<file path="config.mk">
export PLATFORM = asap7
export DESIGN_NAME = instr_cache
export DESIGN_NICKNAME = d
export VERILOG_FILES = /design/src/rtl/instr_cache.sv
export SDC_FILE = /design/constraint.sdc
export NUM_CORES = 2
export LEC_CHECK = 0
export ABC_AREA = 1
export BUFFER_PORTS_ARGS = -buffer_cell BUFx2_ASAP7_75t_R
export CAP_MARGIN = 40
export CORE_ASPECT_RATIO = 0.8
export CORE_UTILIZATION = 40
export CORNER = WC
export CTS_CLUSTER_SIZE = 12
export DETAILED_ROUTE_END_ITERATION = 8
export PLACE_DENSITY = 0.67
export SYNTH_ARGS = -nofsm -noshare
export SYNTH_HDL_FRONTEND = slang
export SYNTH_SLANG_ARGS = --single-unit
</file>
<file path="constraint.sdc">
# times in ps, capacitances in fF
create_clock -name clk -period 1380 [get_ports clk]
set_input_delay 138 -clock clk [delete_from_list [all_inputs] [get_ports clk]]
set_output_delay 138 -clock clk [all_outputs]
set_load 2 [all_outputs]
</file>
<file path="src/rtl/instr_cache.sv">
// Direct-mapped, read-only instruction cache with combinational hit path and
// whole-line fill over a request/valid memory handshake.
module instr_cache #(
  parameter int unsigned LINES          = 16,
  parameter int unsigned WORDS_PER_LINE = 4
) (
  input  logic        clk,
  input  logic        reset,
  input  logic [31:0] pc_fetch,
  input  logic        invalidate,
  output logic [31:0] instr_fetch,
  output logic        cache_stall,
  output logic        mem_req,
  output logic [31:0] mem_addr,
  input  logic        mem_rvalid,
  input  logic [31:0] mem_rdata
);

  localparam int unsigned OB   = $clog2(WORDS_PER_LINE);
  localparam int unsigned IB   = $clog2(LINES);
  localparam int unsigned TAGW = 32 - OB - IB - 2;

  typedef enum logic [1:0] {IDLE, FILL, UPDATE} state_t;

  state_t            state_q, state_d;
  logic [LINES-1:0]  valid_q, valid_d;
  logic [OB-1:0]     beat_q, beat_d;
  logic              mem_req_q, mem_req_d;
  logic [31:0]       mem_addr_q, mem_addr_d;
  logic [IB-1:0]     fidx_q, fidx_d;
  logic [TAGW-1:0]   ftag_q, ftag_d;
  logic              inv_pend_q, inv_pend_d;
  logic              data_we, tag_we;

  logic [31:0]       data_q [LINES][WORDS_PER_LINE];
  logic [TAGW-1:0]   tags_q [LINES];

  logic [OB-1:0]     off_f;
  logic [IB-1:0]     idx_f;
  logic [TAGW-1:0]   tag_f;
  logic              hit;
  logic              unused_pc_bits;

  assign off_f          = pc_fetch[OB+1:2];
  assign idx_f          = pc_fetch[OB+IB+1:OB+2];
  assign tag_f          = pc_fetch[31:OB+IB+2];
  assign unused_pc_bits = ^pc_fetch[1:0];

  assign hit = valid_q[idx_f] && (tags_q[idx_f] == tag_f) && (state_q == IDLE);

  // Outputs are held quiet while reset is asserted, independent of the clock.
  always_comb begin
    cache_stall = 1'b0;
    instr_fetch = '0;
    if (reset) begin
      cache_stall = ~hit;
      if (hit) instr_fetch = data_q[idx_f][off_f];
    end
  end

  assign mem_req  = mem_req_q;
  assign mem_addr = mem_addr_q;

  always_comb begin
    state_d    = state_q;
    valid_d    = valid_q;
    beat_d     = beat_q;
    mem_req_d  = mem_req_q;
    mem_addr_d = mem_addr_q;
    fidx_d     = fidx_q;
    ftag_d     = ftag_q;
    inv_pend_d = inv_pend_q;
    data_we    = 1'b0;
    tag_we     = 1'b0;
    unique case (state_q)
      IDLE: begin
        if (!hit) begin
          state_d    = FILL;
          mem_req_d  = 1'b1;
          mem_addr_d = {pc_fetch[31:OB+2], {(OB+2){1'b0}}};
          beat_d     = '0;
          fidx_d     = idx_f;
          ftag_d     = tag_f;
        end
        if (invalidate) valid_d = '0;
      end
      FILL: begin
        if (mem_rvalid && mem_req_q) begin
          data_we    = 1'b1;
          beat_d     = beat_q + OB'(1);
          mem_addr_d = mem_addr_q + 32'd4;
          if (beat_q == OB'(WORDS_PER_LINE - 1)) begin
            state_d   = UPDATE;
            mem_req_d = 1'b0;
          end
        end
        // The line still completes, but must not become valid afterwards.
        if (invalidate) begin
          valid_d    = '0;
          inv_pend_d = 1'b1;
        end
      end
      UPDATE: begin
        tag_we     = 1'b1;
        if (!inv_pend_q) valid_d[fidx_q] = 1'b1;
        inv_pend_d = 1'b0;
        if (invalidate) valid_d = '0;
        state_d    = IDLE;
      end
      default: state_d = IDLE;
    endcase
  end

  always_ff @(posedge clk or negedge reset) begin
    if (!reset) begin
      state_q    <= IDLE;
      valid_q    <= '0;
      beat_q     <= '0;
      mem_req_q  <= 1'b0;
      mem_addr_q <= '0;
      fidx_q     <= '0;
      ftag_q     <= '0;
      inv_pend_q <= 1'b0;
    end else begin
      state_q    <= state_d;
      valid_q    <= valid_d;
      beat_q     <= beat_d;
      mem_req_q  <= mem_req_d;
      mem_addr_q <= mem_addr_d;
      fidx_q     <= fidx_d;
      ftag_q     <= ftag_d;
      inv_pend_q <= inv_pend_d;
    end
  end

  always_ff @(posedge clk) begin
    if (data_we) data_q[fidx_q][beat_q] <= mem_rdata;
    if (tag_we)  tags_q[fidx_q]         <= ftag_q;
  end

endmodule

</file>
<file path="asap7_excerpts/config.mk">
# From asap7/config.mk (excerpt)
# The design's config.mk overrides what is set with ?=.
export DONT_USE_CELLS          = *x1p*_ASAP7* *xp*_ASAP7*
export DONT_USE_CELLS          += SDF* ICG*
export MIN_ROUTING_LAYER       ?= M2
export MIN_CLK_ROUTING_LAYER   ?= M4
export MAX_ROUTING_LAYER       ?= M7
</file>
<file path="asap7_excerpts/tech.lef">
# From asap7/lef/asap7_tech_1x_201209.lef (excerpt)
LAYER M2
  TYPE ROUTING ;
  DIRECTION HORIZONTAL ;
  WIDTH 0.018 ;
  PITCH 0.045 0.036 ;
END M2
LAYER M3
  TYPE ROUTING ;
  DIRECTION VERTICAL ;
  PITCH 0.036 ;
  WIDTH 0.018 ;
END M3
LAYER M4
  TYPE ROUTING ;
  DIRECTION HORIZONTAL ;
  PITCH 0.048 ;
  WIDTH 0.024 ;
END M4
LAYER M5
  TYPE ROUTING ;
  DIRECTION VERTICAL ;
  PITCH 0.048 ;
  WIDTH 0.024 ;
END M5
LAYER M6
  TYPE ROUTING ;
  DIRECTION HORIZONTAL ;
  PITCH 0.064 ;
  WIDTH 0.032 ;
END M6
LAYER M7
  TYPE ROUTING ;
  DIRECTION VERTICAL ;
  PITCH 0.064 ;
  WIDTH 0.032 ;
  TYPE ROUTING ;
  DIRECTION VERTICAL ;
END M7
# From asap7/lef/asap7sc7p5t_28_R_1x_220121a.lef (excerpt)
SITE asap7sc7p5t
  CLASS CORE ;
  SIZE 0.054 BY 0.270 ;
END asap7sc7p5t
</file>
<file path="asap7_excerpts/setRC.tcl">
# From asap7/setRC.tcl (excerpt)
# Resistance in kohm and capacitance in fF, per um of wire. Final timing uses extracted values instead.
set_layer_rc -layer M2 -resistance 4.62311E-02 -capacitance 1.84542E-01
set_layer_rc -layer M3 -resistance 3.63251E-02 -capacitance 1.53955E-01
set_layer_rc -layer M4 -resistance 2.03083E-02 -capacitance 1.89434E-01
set_layer_rc -layer M5 -resistance 1.93005E-02 -capacitance 1.71593E-01
set_layer_rc -layer M6 -resistance 1.18619E-02 -capacitance 1.76146E-01
set_layer_rc -layer M7 -resistance 1.25311E-02 -capacitance 1.47030E-01
set_wire_rc -signal -resistance 3.23151E-02 -capacitance 1.73323E-01
set_wire_rc -clock -resistance 5.13971E-02 -capacitance 1.44549E-01
</file>
<file path="asap7_excerpts/cells.lib">
/* Excerpt of the cell library that the flow read, with its values unchanged. It holds, for a
   selection of cell families, the type with the most instances after synthesis. Some cells of the
   worst setup path after layout are included. Delay tables are given for some arcs of that path,
   cut to the rows and columns near its slews and loads. Where several tables fit an arc's edges,
   the slowest sets its delay; tables that set no delay on this path are left out. Units and nominal
   conditions, the same in each file, are given once. Everything else is left out. */
/* asap7/lib/NLDM/asap7sc7p5t_AO_RVT_SS_nldm_211120.lib.gz */
library (asap7sc7p5t_AO_RVT_SS_nldm_211120) {
  delay_model : table_lookup;
  capacitive_load_unit (1,ff);
  leakage_power_unit : "1pW";
  time_unit : "1ps";
  voltage_unit : "1V";
  nom_temperature : 100;
  nom_voltage : 0.63;
  operating_conditions (PVT_0P63V_100C) {
    process : 1;
    temperature : 100;
    voltage : 0.63;
  }
  lu_table_template (delay_template_7x7_x1) {
    variable_1 : input_net_transition;
    variable_2 : total_output_net_capacitance;
  }
  cell (AO21x1_ASAP7_75t_R) {
    area : 0.08748;
    leakage_power () {
      value : 1595.57;
    }
    pin (Y) {
      direction : output;
      function : "(A1 * A2) + (B)";
      timing () {
        related_pin : "B";
        timing_sense : positive_unate;
        timing_type : combinational;
        when : "(!A1 * A2)";
        cell_rise (delay_template_7x7_x1) {
          index_1 ("10, 20, 40, 80, 160, 320");
          index_2 ("0.72, 1.44, 2.88");
          values ( \
            "21.4816, 26.4092, 35.837", \
            "25.0036, 29.9268, 39.3891", \
            "30.6768, 35.6699, 45.143", \
            "38.6171, 43.681, 53.1996", \
            "49.503, 54.7643, 64.3441", \
            "64.017, 69.8778, 79.7196" \
          );
        }
      }
    }
    pin (A1) {
      direction : input;
      capacitance : 0.514506;
    }
    pin (A2) {
      direction : input;
      capacitance : 0.528252;
    }
    pin (B) {
      direction : input;
      capacitance : 0.529141;
    }
  }
}
/* asap7/lib/NLDM/asap7sc7p5t_INVBUF_RVT_SS_nldm_220122.lib.gz */
library (asap7sc7p5t_INVBUF_RVT_SS_nldm_211120) {
  lu_table_template (delay_template_7x7_x1) {
    variable_1 : input_net_transition;
    variable_2 : total_output_net_capacitance;
  }
  cell (BUFx2_ASAP7_75t_R) {
    area : 0.0729;
    leakage_power () {
      value : 1885.9;
    }
    pin (Y) {
      direction : output;
      function : "A";
      timing () {
        related_pin : "A";
        timing_sense : positive_unate;
        timing_type : combinational;
        cell_rise (delay_template_7x7_x1) {
          index_1 ("160, 320");
          index_2 ("11.52, 23.04, 46.08");
          values ( \
            "95.437, 132.318, 205.994", \
            "115.442, 152.355, 226.391" \
          );
        }
        cell_fall (delay_template_7x7_x1) {
          index_1 ("80, 160");
          index_2 ("1.44, 2.88");
          values ( \
            "51.0861, 56.051", \
            "65.5947, 71.0918" \
          );
        }
      }
    }
    pin (A) {
      direction : input;
      capacitance : 0.5065;
    }
  }
}
/* asap7/lib/NLDM/asap7sc7p5t_OA_RVT_SS_nldm_211120.lib.gz */
library (asap7sc7p5t_OA_RVT_SS_nldm_211120) {
  lu_table_template (delay_template_7x7_x1) {
    variable_1 : input_net_transition;
    variable_2 : total_output_net_capacitance;
  }
  cell (OA21x2_ASAP7_75t_R) {
    area : 0.10206;
    leakage_power () {
      value : 2495.68;
    }
    pin (Y) {
      direction : output;
      function : "(A1 * B) + (A2 * B)";
      timing () {
        related_pin : "B";
        timing_sense : positive_unate;
        timing_type : combinational;
        when : "(A1 * !A2)";
        cell_rise (delay_template_7x7_x1) {
          index_1 ("20, 40, 80");
          index_2 ("1.44, 2.88");
          values ( \
            "35.238, 41.0318", \
            "40.1875, 45.9779", \
            "48.4416, 54.4008" \
          );
        }
      }
    }
    pin (A1) {
      direction : input;
      capacitance : 0.513005;
    }
    pin (A2) {
      direction : input;
      capacitance : 0.542924;
    }
    pin (B) {
      direction : input;
      capacitance : 0.531608;
    }
  }
}
/* asap7/lib/NLDM/asap7sc7p5t_SEQ_RVT_SS_nldm_220123.lib */
library (asap7sc7p5t_SEQ_RVT_SS_nldm_220123) {
  cell (DFFHQNx1_ASAP7_75t_R) {
    area : 0.2916;
    leakage_power () {
      value : 3148.24;
    }
    pin (QN) {
      direction : output;
      function : "IQN";
    }
    pin (CLK) {
      direction : input;
      capacitance : 0.446638;
    }
    pin (D) {
      direction : input;
      capacitance : 0.524726;
    }
    ff (IQN,IQNN) {
      clocked_on : "CLK";
      next_state : "!D";
    }
  }
}
/* asap7/lib/NLDM/asap7sc7p5t_SIMPLE_RVT_SS_nldm_211120.lib.gz */
library (asap7sc7p5t_SIMPLE_RVT_SS_nldm_211120) {
  lu_table_template (delay_template_7x7_x1) {
    variable_1 : input_net_transition;
    variable_2 : total_output_net_capacitance;
  }
  cell (NAND2x1_ASAP7_75t_R) {
    area : 0.08748;
    leakage_power () {
      value : 1019.9;
    }
    pin (Y) {
      direction : output;
      function : "(!A) + (!B)";
    }
    pin (A) {
      direction : input;
      capacitance : 0.924899;
    }
    pin (B) {
      direction : input;
      capacitance : 0.924444;
    }
  }
  cell (NOR2x1_ASAP7_75t_R) {
    area : 0.08748;
    pin (Y) {
      direction : output;
      function : "(!A * !B)";
      timing () {
        related_pin : "A";
        timing_sense : negative_unate;
        timing_type : combinational;
        cell_fall (delay_template_7x7_x1) {
          index_1 ("20, 40");
          index_2 ("2.88, 5.76, 11.52");
          values ( \
            "28.2535, 42.3532, 70.3399", \
            "35.9602, 49.8647, 77.89" \
          );
        }
      }
    }
    pin (A) {
      direction : input;
      capacitance : 0.940205;
    }
    pin (B) {
      direction : input;
      capacitance : 0.955654;
    }
  }
}
</file>
* The excerpt's cells in the synthesized netlist
Cells by type:
- AO21x1 | count 2929, area 256.229 µm²
- NAND2x1 | count 2784, area 243.544 µm²
- DFFHQNx1 | count 2432, area 709.171 µm²
- OA21x2 | count 2253, area 229.941 µm²
- BUFx2 | count 1169, area 85.220 µm²
- NOR2x1 | count 544, area 47.589 µm²
- other types (31) | count 1526, area 169.084 µm²
- total | count 13637, area 1740.779 µm²

* Slew, load and delay along the final worst setup path
With extracted wires. A load is pins plus wire; the timer also models wire resistance, so a delay can differ from the table's value at that load.
Launch: kind in2out, arrival at the input port 138.0 ps
Arc by arc:
- BUFx8 | pins A -> Y, edge in and out rise -> rise, wire delay to the input 0.1 ps, input slew 0.2 ps, output load 55.15 fF, cell delay 50.3 ps
- BUFx5 | pins A -> Y, edge in and out rise -> rise, wire delay to the input 53.8 ps, input slew 198.8 ps, output load 53.66 fF, cell delay 123.3 ps
- BUFx2 | pins A -> Y, edge in and out rise -> rise, wire delay to the input 28.4 ps, input slew 202.4 ps, output load 25.07 fF, cell delay 140.6 ps
- BUFx3 | pins A -> Y, edge in and out rise -> rise, wire delay to the input 7.2 ps, input slew 197.6 ps, output load 34.70 fF, cell delay 129.6 ps
- AO21x1 | pins B -> Y, edge in and out rise -> rise, wire delay to the input 5.3 ps, input slew 186.2 ps, output load 0.62 fF, cell delay 51.1 ps
- AO21x1 | pins B -> Y, edge in and out rise -> rise, wire delay to the input 0.0 ps, input slew 20.7 ps, output load 0.55 fF, cell delay 24.0 ps
- AO21x1 | pins A1 -> Y, edge in and out rise -> rise, wire delay to the input 0.0 ps, input slew 20.6 ps, output load 1.40 fF, cell delay 33.1 ps
- AO21x1 | pins A1 -> Y, edge in and out rise -> rise, wire delay to the input 0.2 ps, input slew 28.6 ps, output load 0.84 fF, cell delay 30.9 ps
- AO21x1 | pins A2 -> Y, edge in and out rise -> rise, wire delay to the input 0.1 ps, input slew 22.4 ps, output load 4.53 fF, cell delay 54.3 ps
- AO21x1 | pins A2 -> Y, edge in and out rise -> rise, wire delay to the input 2.7 ps, input slew 75.3 ps, output load 1.14 fF, cell delay 44.5 ps
- OA21x2 | pins B -> Y, edge in and out rise -> rise, wire delay to the input 0.2 ps, input slew 24.6 ps, output load 0.93 fF, cell delay 34.3 ps
- NOR2x1 | pins A -> Y, edge in and out rise -> fall, wire delay to the input 0.0 ps, input slew 22.0 ps, output load 5.58 fF, cell delay 40.4 ps
- BUFx2 | pins A -> Y, edge in and out fall -> fall, wire delay to the input 4.5 ps, input slew 106.8 ps, output load 2.14 fF, cell delay 58.4 ps
At the end point: arrival 1055.5 ps, data required time 1242.0 ps, slack 186.5 ps

==> qor.txt <==
status - complete, but fails checks
failing checks - max-slew violations
DRC violations left - 0
Period minus WS final - 1194 ps
Max-slew headroom - -1.079%
DRT Wirelength - 42390 µm
H-tree depth - 4
drt pass-1 iters - 4
ys flop type - DFFHQNx1
worst clock skew - 21.13 ps
Num CTS Buffers - 231
count of input and output buffers - 129
Yosys Warn Count - 1
Tightest Pin Transition - 323.5 ps
clock root buffer - BUFx16f
Cells after Synth - 13640
final net count - 13180
Hold Fails Final Rpt - 0
Rows - 218
Distinct cells, synth - 37
PostCTS Resize Cnt - 0
Vias per Instance - 8.684
Max Freq - 837.9 MHz
first-pass GRT wire length - 61670 µm
Post-synth ARST share - 3.185%
DP HPWL - 24660 µm
setup TNS after final layout - 0 ps
routed wl M3 - 19110 µm
Final Slew Violations - 12
fillers - 20390
Total GRT Usage - 10.57%
M2 wire length - 17710 µm
Worst-path clk slew - 17 ps
Initial Util - 40.12%
CTS tree - built
class of the tightest hold or removal check - input pin to flip-flop
vias in the first global route - 101400
Die ar. - 0.004621 mm²
MaxCap Viol Count - 0
Critical Path RT - 1242 ps
highest-count cells in the layout ignoring fill and taps - AO21x1 (2929), NAND2x1 (2784), DFFHQNx1 (2432)
Crit. End Element - primary output
Chip Width - 75.76 µm
share of layout cells above drive strength 1 - 23.71%
Peak VDD IR - 1821 µV
period utilization - 86.49%
startpoint class of the critical path - input pin
antenna cells - 0
Antenna Violating Nets Remaining - 0
Final Setup Violations - 0
P_leak - 22790 nW
clock buffer depth - 4
most common cell after layout, fill and taps aside - AO21x1
Syn Area/Cell - 0.1277 µm²
RSZ-0062 raised after global routing - false
PwrDens - 3775 mW/mm²
M4 routed WL - 4767 µm
cell area after synthesis - 0.001741 mm²
grt ovf - 0
Post-CTS Setup Repair Bufs - 0
fin util - 41.71%
Starting DRT DRC Count - 2135
vias - 119800
P&R area growth vs syn - 3.962%
worst-path fanout max - 43
die height - 61.00 µm
I/O Pins - 134
area of the core - 0.004339 mm²
Crit Path Category - input pin to primary output
Final GP Congestion - 0.5627
Synth Register Bits - 2512
crit path DAT - 1056 ps
Seq/Total Area, Yosys - 42.48%
largest net degree at the start of global routing - 96
average wire per standard cell - 3.071 µm
CTS sink count - 2512
Skew-Pair Late Insertion Delay - 175 ps
-- synth_stat cells, types with 2 or more instances --
cell,count,area share (%)
NOR2x1,544,2.7
INVx1,429,1.1
NAND3x1,24,0.22
AOI211x1,19,0.19
BUFx4,2,0.012
OR2x2,5,0.025
BUFx4f,19,0.13
NOR2x2,11,0.092
OR3x1,16,0.080
AND2x2,84,0.42
BUFx6f,38,0.32
AOI21x1,274,1.8
NAND2x1,2784,14
NOR3x1,7,0.064
OAI21x1,299,2.0
BUFx12f,14,0.21
OA22x2,2,0.017
OR4x1,2,0.012
AOI22x1,5,0.042
AO21x1,2929,15
INVx4,2,0.010
BUFx3,49,0.25
AND3x1,38,0.19
DFFASRHQNx1,80,1.7
DFFHQNx1,2432,41
BUFx2,1169,4.9
BUFx5,10,0.067
XOR2x2,24,0.22
OA21x2,2253,13
AO32x1,66,0.44
-- timing repair --
| item | 4_1_cts | 5_1_grt |
|---|---|---|
| hold buffers | 30 | 0 |
| endpoints found under the setup margin | 0 | 0 |
| endpoints found under the hold margin | 52 | 0 |
-- worst max-delay path, cell delays in order --
cell and delay [ps]:
BUFx8 50, BUFx5 123, BUFx2 141, BUFx3 130, AO21x1 51, AO21x1 24, AO21x1 33, AO21x1 31
AO21x1 54, AO21x1 44, OA21x2 34, NOR2x1 40, BUFx2 58
-- report_power, final --
group / internal [mW] / switching [mW] / leakage (nW)
clock: 1.33 / 0.651 / 2340
combinational: 1.01 / 0.670 / 12300
sequential: 2.76 / 0.380 / 8140
-- state kept, by name (all words and copies together), names as in the netlist --
signal and count:
mem_req 1, tags_q 384, fidx_q 4, ftag_q 24, beat_q 2, mem_addr 30
valid_q 16, data_q 2048, inv_pend_q 1, state_q 2
-- cell type report --
cell class                      count  area, µm²  area share [%]
Tie cell                           82      3.587          0.1982
Sequential cell                  2512      739.5           40.86
Tap cell                          656      19.13           1.057
Timing Repair Buffer              458      42.85           2.368
Clock buffer                      264      103.3           5.707
Inverter                          432      19.79           1.093
Multi-Input combinational cell   9390      879.8           48.62
Clock inverter                      6      1.779         0.09829
-- cells by family after synthesis --
kind of cell,share of synthesized area (%)
other cells,0.005025
xor+xnor,0.2211
compound gates,32.47
flops,42.48
simple gates,17.85
buf+inv,6.972
-- metal layers --
metal,share of wire (%),up-vias,global-route usage [%]
M1,-,44170,-
M2,42,68230,27.82
M3,45,6814,20.05
M4,11,621,2.443
M5,1.9,0,1.428
M6,0,0,0
M7,0,-,0
-- worst paths after layout --
path                          startpoint              end  slack (ps)  cells past startpoint
setup / recovery             pc_fetch[5]  instr_fetch[27]         186                     13
hold / removal             mem_rdata[20]   data_q[11][20]          34                      2
setup reg to reg              state_q[1]   data_q[11][86]         409                     11
hold reg to reg              valid_q[13]      valid_q[13]          85                      1
max in group asynchronous          reset      mem_addr[3]        1225                      3
min in group asynchronous          reset        ftag_q[7]          47                      3
-- through the flow --
stage	hold slack, ps	cells	setup WS, ps	total power [mW]	area, µm²
floorplan	80.05	13720	624.3	4.717	1744
global placement	84.29	13500	223.1	4.861	1702
detailed placement	84.70	13500	225.0	4.871	1702
CTS	2.416	13800	219.3	6.829	1809
global route	18.53	13800	169.4	7.010	1810
finish	33.76	13800	186.5	6.831	1810
(Power assumes the default switching activity.)
